File: src/rtl/seg7_scan_driver.sv
// Multiplexed hex display driver: frame-coherent snapshot, ghost gap, registered outputs.
// Optional LEADING_ZERO_BLANK_EN suppresses leading zero digits above digit 0.
module seg7_scan_driver #(
  parameter int DIGITS    = 4,
  parameter int SCAN_DIV  = 50000,
  parameter int GHOST_CYC = 16
) (
  input  logic                  clk,
  input  logic                  rst,
  input  logic                  en,
  input  logic [4*DIGITS-1:0]   data,
  input  logic [DIGITS-1:0]     dp_in,
  output logic [DIGITS-1:0]     cs,
  output logic                  a,
  output logic                  b,
  output logic                  c,
  output logic                  d,
  output logic                  e,
  output logic                  f,
  output logic                  g,
  output logic                  dp
);

  localparam int IW = (DIGITS > 1) ? $clog2(DIGITS) : 1;
  localparam int PW = (SCAN_DIV > 1) ? $clog2(SCAN_DIV) : 1;
  localparam int GW = (GHOST_CYC > 0) ? $clog2(GHOST_CYC + 1) : 1;

  localparam logic [IW-1:0] IDX_LAST   = IW'(DIGITS - 1);
  localparam logic [PW-1:0] PRESC_LAST = PW'(SCAN_DIV - 1);
  localparam logic [GW-1:0] GHOST_INIT = GW'(GHOST_CYC);

  function automatic logic [6:0] hex_to_seg(input logic [3:0] nib);
    case (nib)
      4'h0: hex_to_seg = 7'h7E;
      4'h1: hex_to_seg = 7'h30;
      4'h2: hex_to_seg = 7'h6D;
      4'h3: hex_to_seg = 7'h79;
      4'h4: hex_to_seg = 7'h33;
      4'h5: hex_to_seg = 7'h5B;
      4'h6: hex_to_seg = 7'h5F;
      4'h7: hex_to_seg = 7'h70;
      4'h8: hex_to_seg = 7'h7F;
      4'h9: hex_to_seg = 7'h7B;
      4'hA: hex_to_seg = 7'h77;
      4'hB: hex_to_seg = 7'h1F;
      4'hC: hex_to_seg = 7'h4E;
      4'hD: hex_to_seg = 7'h3D;
      4'hE: hex_to_seg = 7'h4F;
      default: hex_to_seg = 7'h47;
    endcase
  endfunction

  logic [PW-1:0]         r_presc;
  logic [IW-1:0]         r_idx;
  logic [GW-1:0]         r_ghost;
  logic [4*DIGITS-1:0]   r_snap_data;
  logic [DIGITS-1:0]     r_snap_dp;
  logic [DIGITS-1:0]     r_cs_p1;
  logic [6:0]            r_seg_p1;
  logic                  r_dp_p1;

  logic                  w_tick;
  logic                  w_wrap;
  logic [IW+1:0]         w_nib_base;
  logic [3:0]            w_nib;
  logic                  w_dp_sel;
  logic [DIGITS-1:0]     w_blank;

  assign w_tick     = en && (r_presc == PRESC_LAST);
  assign w_wrap     = w_tick && (r_idx == IDX_LAST);
  assign w_nib_base = {r_idx, 2'b00};
  assign w_nib      = r_snap_data[w_nib_base +: 4];
  assign w_dp_sel   = r_snap_dp[r_idx];

`ifdef LEADING_ZERO_BLANK_EN
  // A digit is blank only while every digit from the top down to it is a bare zero.
  always_comb begin
    logic run;
    run     = 1'b1;
    w_blank = '0;
    for (int i = DIGITS - 1; i > 0; i--) begin
      run        = run && (r_snap_data[4*i +: 4] == 4'h0) && !r_snap_dp[i];
      w_blank[i] = run;
    end
  end
`else
  assign w_blank = '0;
`endif

  always_ff @(posedge clk or negedge rst) begin
    if (!rst) begin
      r_presc     <= '0;
      r_idx       <= '0;
      r_ghost     <= GHOST_INIT;
      r_snap_data <= '0;
      r_snap_dp   <= '0;
      r_cs_p1     <= '1;
      r_seg_p1    <= '0;
      r_dp_p1     <= 1'b0;
    end else begin
      if (en) begin
        if (w_tick) begin
          r_presc <= '0;
          r_idx   <= w_wrap ? '0 : r_idx + IW'(1);
          r_ghost <= GHOST_INIT;
          if (w_wrap) begin
            r_snap_data <= data;
            r_snap_dp   <= dp_in;
          end
        end else begin
          r_presc <= r_presc + PW'(1);
          if (r_ghost != '0) r_ghost <= r_ghost - GW'(1);
        end
      end

      // p1: output stage, one clock behind the scan state
      if (en && (r_ghost == '0)) begin
        r_cs_p1  <= ~(DIGITS'(1) << r_idx);
        r_seg_p1 <= w_blank[r_idx] ? 7'h00 : hex_to_seg(w_nib);
        r_dp_p1  <= w_blank[r_idx] ? 1'b0 : w_dp_sel;
      end else begin
        r_cs_p1  <= '1;
        r_seg_p1 <= '0;
        r_dp_p1  <= 1'b0;
      end
    end
  end

  assign cs              = r_cs_p1;
  assign {a,b,c,d,e,f,g} = r_seg_p1;
  assign dp              = r_dp_p1;

endmodule

File: config.mk
export PLATFORM = ihp-sg13g2
export DESIGN_NAME = seg7_scan_driver
export DESIGN_NICKNAME = d
export VERILOG_FILES = /design/src/rtl/seg7_scan_driver.sv
export SDC_FILE = /design/constraint.sdc
export NUM_CORES = 1
export LEC_CHECK = 0
export ABC_CLOCK_PERIOD_IN_PS = 1500
export BUFFER_PORTS_ARGS = -buffer_cell sg13g2_buf_2
export CAP_MARGIN = 0
export CORE_MARGIN = 20
export CORE_UTILIZATION = 57
export DETAILED_ROUTE_END_ITERATION = 8
export PLACE_DENSITY = 0.81
export SYNTH_ARGS = -nofsm -noshare
export SYNTH_HDL_FRONTEND = slang
export SYNTH_SLANG_ARGS = --single-unit
File: constraint.sdc
create_clock -name clk -period 1.5 [get_ports clk]
set_clock_uncertainty 0.1 [all_clocks]
set_input_delay 0.075 -clock clk [delete_from_list [all_inputs] [get_ports clk]]
set_output_delay 0.075 -clock clk [all_outputs]
set_load 0.01 [all_outputs]
==> results.cfg, run 1 <==
[clock_network]
cts_buffer_depth = 2
h-tree-depth = 3
clockRootBuffer = buf_4
clock_sinks = 55
cts_tree = done
cts.clk_slew.worst_paths_ns = 0.05
cts_made_buffers = 9
clock_latency_ns = 0.23

[critical_path]
slowest_delay_ns = 0.35
path_cells = dlygate4sd3_1, buf_2, and4_1, nand4_1, nor3_2, buf_4, mux2_1
start_kind = input port
crit_path_max_fanout = 8
cp.required_ns = 1.51
cp_top_family = buffers and inverters
slowest_stage = dlygate4sd3_1
rrSetupSlack_ns = 0.11
reg2reg_depth = 5
cp_num_buf_inv = 3
r2r_start = r_presc[8]
r2r_end = r_snap_data[12]
critPathArrivalTime_ns = 1.41
worstSetupEndpointType = register
critPathKind = input port to register
cp-startpoint = en

[synth]
synth_nets = 244
synth_top_area_frac = 0.572
ys_top_cells_by_area = dfrbpq_1, mux2_1, mux4_1, nor2_1, xnor2_1
synth_common_cells = dfrbpq_1, mux2_1, nor2_1
synth.avg_cell_area_um2 = 21.3
netlist_instances = 221
yosysTopAreaCell = dfrbpq_1
synth_most_common_cell = dfrbpq_1
ys_dominant_reg_cell = dfrbpq_1
synth.cell_area_mm2 = 0.00471
ys_types = 27
ys.warnings.count = 1
synth-seq-cells = 55
yosysSeqAreaShare = 0.572

[route]
drc = 0
drt_iter0_markers = 132
avgRoutedWirePerCell_um = 25.2
routed_wl_um = 7700
vias = 1869
firstDrtPassIters = 4
final_antenna_net_count = 0
vias_per_cell = 6.11

[timing]
period_needed_ns = 1.40
max_slew.worst_pin.slew_ns = 0.363
maxSlewViolCount = 0
hold_viol = 0
drv_fanout = 0
slew_headroom = 0.855
fin_crit_sh = 0.933
tns_ns = 0
rsz0062_at_grt = no
setup_viol = 0
fmax_mhz = 715

[hold_path]
hold_path_startpoint = r_presc[12]
hp-class = register to register
hold_path_depth = 1
min_to = r_presc[12]

[status]
status = finished clean

[power]
power_leakage_nw = 181
power_switching_mw = 0.567
p_per_area_mw_per_mm2 = 571
p_int_mw = 2.62
irDropWorstVdd_mv = 6.16
power_frac_seq = 0.731
clockPowerShare = 0.161
switching_share = 0.178
p_comb_frac = 0.108

[floorplanning]
io_pins = 35
start_util = 0.597
std_cell_rows = 23
dieArea_mm2 = 0.0171
tap_cells = 0
chipWidth_um = 131
coreArea_mm2 = 0.00789
die_y_um = 131

[placement]
io_buffers = 34
hpwl_um = 5320
dpl.cell_count = 271
gp_congestion = 0.505

[global_routing]
track_usage = 0.0634
overflow = 0
grt_pass1_wl_um = 12100
antenna_found_initial = 0
grt_pass1_vias = 1902
grt_max_degree = 9

[run]
drv_cap = 0

[layout]
fin_cells = 306
area_growth_pct = 18.4
antenna_cells = 0
drive_above_1_share = 0.160
nNetsFinal = 330
nFillCells = 347
power groups by stage:
stage	logic, mW	registers, mW	clock network, mW
after floorplan	0.224	2.33	0
after global placement	0.296	2.35	0
after detailed placement	0.309	2.35	0
after CTS	0.345	2.33	0.515
after global routing	0.387	2.35	0.572
final	0.345	2.33	0.513
how the worst max path moves through the flow:
stage,to,slack (ns),depth (start not counted)
after floorplan,r_snap_data[12],0.20,6
after global placement,r_snap_data[2],0.16,5
after detailed placement,r_snap_data[14],0.11,5
after CTS,r_snap_dp[2],0.07,7
after global routing,r_snap_data[12],0.02,7
final,r_snap_data[12],0.10,7
cells by family (layout without fill, tap and decap cells):
| family | Yosys count | count (layout) | share of synthesized area |
|---|---|---|---|
| AND/OR/NAND/NOR | 73 | 73 | 0.144 |
| flip-flops | 55 | 55 | 0.572 |
| AO/OA/AOI/OAI | 23 | 23 | 0.0535 |
| multiplexers | 27 | 27 | 0.125 |
| buffers and inverters | 26 | 111 | 0.0528 |
| XOR/XNOR | 17 | 17 | 0.0524 |
layout make-up:
type / count / area (um^2) / share of cell area
clock buffer: 9 / 131 / 0.0234
clock inverter: 1 / 5.44 / 0.000976
inverter: 15 / 81.6 / 0.0146
multi-input combinational: 140 / 1770 / 0.317
sequential: 55 / 2690 / 0.483
timing repair buffer: 86 / 898 / 0.161
state kept, by name, indices dropped and copies added (netlist names):
signal,flops
r_snap_data,16
r_presc,16
r_seg_p1,7
r_idx,2
cs,4
r_snap_dp,4
dp,1
r_ghost,5
cell usage in the layout, fill, tap and decap left out, types with 4 or more instances in the layout:
cell           count
buf_2             37
a21oi_1            7
buf_1             26
nor2_1            18
dfrbpq_1          55
and2_1             6
dlygate4sd3_1     22
xnor2_1            9
nand2b_1           6
buf_4             10
and4_1             4
a221oi_1           7
xor2_1             8
nor3_1             6
mux4_1             5
nand2_1            6
nand3_1            7
mux2_1            22
nand4_1            9
o21ai_1            7
inv_1             16
nor2b_1            5
stage by stage:
stage | cell area, um^2 | power [mW] | util | setup slack [ns] | hold slack, ns
finish | 5580 | 3.19 | 0.707 | 0.100 | 0.204
global route | 5580 | 3.31 | 0.707 | 0.0234 | 0.222
CTS | 5550 | 3.19 | 0.703 | 0.0656 | 0.204
detailed placement | 5050 | 2.66 | 0.640 | 0.114 | 0.164
global placement | 5050 | 2.64 | 0.640 | 0.157 | 0.163
floorplan | 4710 | 2.56 | - | 0.205 | 0.0720
layer usage:
layer,track usage,wire length [um]
Metal2,0.172,4320
Metal3,0.0917,3240
Metal4,0,133
Metal5,0,0
repair_timing:
| item | 4_1_cts | 5_1_grt |
|---|---|---|
| endpoints found under the hold margin | 26 | 0 |
| setup buffers | 0 | 3 |
| hold buffers | 22 | 0 |
| resized for setup | 0 | 3 |
| setup endpoints to repair | 0 | 17 |
Note: power is estimated with default switching activity, not from simulation.
==> inputs of run 2 (changes only) <==
--- a/config.mk
+++ b/config.mk
@@ -5,13 +5,15 @@
 export SDC_FILE = /design/constraint.sdc
 export NUM_CORES = 1
 export LEC_CHECK = 0
+export ABC_AREA = 1
 export ABC_CLOCK_PERIOD_IN_PS = 1500
 export BUFFER_PORTS_ARGS = -buffer_cell sg13g2_buf_2
 export CAP_MARGIN = 0
 export CORE_MARGIN = 20
 export CORE_UTILIZATION = 57
 export DETAILED_ROUTE_END_ITERATION = 8
-export PLACE_DENSITY = 0.81
+export PLACE_DENSITY = 0.82
+export SKIP_CTS_REPAIR_TIMING = 1
 export SYNTH_ARGS = -nofsm -noshare
 export SYNTH_HDL_FRONTEND = slang
 export SYNTH_SLANG_ARGS = --single-unit
==> run 2 against run 1 <==
Wire length shrank 2.3%; setup slack gained 0.031 ns; synthesized area shrank 3.4%; count of clock-buffer cells in the layout is the same; total power shrank 1.4%; first-iteration DRC count shrank 52%; sequential power shrank 2%; worst hold slack lost 0.021 ns; global-route usage shrank 0.38 points; critical path type unchanged; highest routed layer unchanged.
==> results.cfg, run 2 <==
[status]
status = finished clean

[floorplanning]
io_pins = 35
tap_cells = 0
start_util = 0.616
die_y_um = 129
chipWidth_um = 129
std_cell_rows = 22
coreArea_mm2 = 0.00738
dieArea_mm2 = 0.0167

[placement]
gp_congestion = 0.511
hpwl_um = 5390
io_buffers = 34

[timing]
max_slew.worst_pin.slew_ns = 0.313
slew_headroom = 0.875
period_needed_ns = 1.37
maxSlewViolCount = 0
rsz0062_at_grt = no
drv_fanout = 0
fin_crit_sh = 0.913
fmax_mhz = 731
hold_viol = 0
setup_viol = 0
tns_ns = 0

[route]
firstDrtPassIters = 4
final_antenna_net_count = 0
drc = 0
avgRoutedWirePerCell_um = 22.1
vias_per_cell = 5.62
vias = 1916
routed_wl_um = 7520
drt_iter0_markers = 64

[global_routing]
grtUsagemetal3 = 0.101
grt_pass1_wl_um = 10900
track_usage = 0.0596
busiest_layer = Metal2
grt_pass1_vias = 1936
grtUsagemetal4 = 0
antenna_found_initial = 0
overflow = 0
metal2_usage = 0.141
grt_max_degree = 9

[synth]
synth_xor_area_frac = 0.0287
synth.avg_cell_area_um2 = 17.8
synth_most_common_cell = dfrbpq_1
synth_top_area_frac = 0.592
synthMuxAreaShare = 0.0797
synthSimpleGateAreaFrac = 0.204
yosysTopAreaCell = dfrbpq_1
ys_top_cells_by_area = dfrbpq_1, mux2_1, nand2_1, nor2_1, inv_1
ys.warnings.count = 1
synth_common_cells = dfrbpq_1, nand2_1, inv_1
netlist_instances = 256
synth_compound_gate_area_share = 0.0530
synth_nets = 279
synth_comb_area_leader = simple AND/OR/NAND/NOR gates
ys_dominant_reg_cell = dfrbpq_1
synth.cell_area_mm2 = 0.00455
yosysSeqAreaShare = 0.592
ys_types = 23
synth-seq-cells = 55

[clock_network]
cts.clk_slew.worst_paths_ns = 0.05
cts_buffer_depth = 2
cts_made_buffers = 9
cts_tree = done
clock_latency_ns = 0.23
clock_sinks = 55
h-tree-depth = 3
clockRootBuffer = buf_4

[layout]
antenna_cells = 0
layout_common_cells = dfrbpq_1, nand2_1, buf_2, inv_1, nor2_1
drive_above_1_share = 0.155
area_growth_pct = 20.8
nNetsFinal = 365
reg.largest.list = r_presc (16), r_snap_data (16), r_seg_p1 (7)
utilization = 0.744
final_common_cell = dfrbpq_1

[critical_path]
crit_top_cell = buf_2
rrSetupSlack_ns = 0.14
path_cells = dlygate4sd3_1, buf_2, nand3_1, nor3_1, nand2_2, inv_2, nand2_1, buf_2, mux2_1
critPathArrivalTime_ns = 1.38
worstSetupEndpointType = register
crit_path_max_fanout = 8
slowest_stage = dlygate4sd3_1
cp.required_ns = 1.52
slowest_delay_ns = 0.35
start_kind = input port
critPathKind = input port to register

[power]
p_per_area_mw_per_mm2 = 572
power_leakage_nw = 156
total_power_mw = 3.14
irDropWorstVdd_mv = 4.63

[hold_path]
hp-class = register to register

[run]
drv_cap = 0
[run 2: power breakdown]
group,total [mW],switching [mW],internal (mW)
clock,0.504,0.281,0.223
sequential,2.28,0.0688,2.21
combinational,0.359,0.184,0.175
total,3.14,0.534,2.61
[run 2: worst paths after layout]
check                            start        endpoint  depth (start not counted)
min                        r_presc[11]     r_presc[11]                          1
max                                 en  r_snap_data[5]                          9
max in group asynchronous          rst    r_snap_dp[0]                          4
min in group asynchronous          rst  r_snap_data[7]                          2
max reg2reg                   r_idx[1]     r_seg_p1[1]                         10
min reg2reg                r_presc[11]     r_presc[11]                          1
[run 2: per-stage QoR]
step / cells / hold WS (ns) / area, um^2 / worst slack (ns)
after floorplan: 256 / 0.0482 / 4550 / 0.182
after global placement: 309 / 0.167 / 5000 / 0.220
after detailed placement: 309 / 0.168 / 5000 / 0.178
after CTS: 319 / -0.0814 / 5140 / 0.163
after global routing: 341 / 0.206 / 5500 / 0.0125
final: 341 / 0.183 / 5500 / 0.131
[run 2: critical path: cells and delay by family]
family	cells	cell delay [ns]
buffers and inverters	4	0.69
and+or+nand+nor	4	0.46
muxes	1	0.16
[run 2: final cells by class]
type / count / area [um^2]
Sequential cell: 55 / 2690
Fill cell: 307 / 1890
Multi-Input combinational cell: 167 / 1660
Timing Repair Buffer: 77 / 827
Inverter: 32 / 176
Clock buffer: 9 / 131
Clock inverter: 1 / 5.44
[run 2: kinds of logic after synthesis]
| kind of cell | after synthesis |
|---|---|
| and+or+nand+nor | 112 |
| DFF | 55 |
| buffers and inverters | 34 |
| AOI/OAI and AO/OA | 26 |
| muxes | 20 |
| xor gates and xnor gates | 9 |
[run 2: per-layer routing]
| layer | part of all wire | wire, um |
|---|---|---|
| Metal3 | 0.45 | 3360 |
| Metal2 | 0.54 | 4080 |
| Metal4 | 0.011 | 86 |
| Metal5 | 0 | 0 |
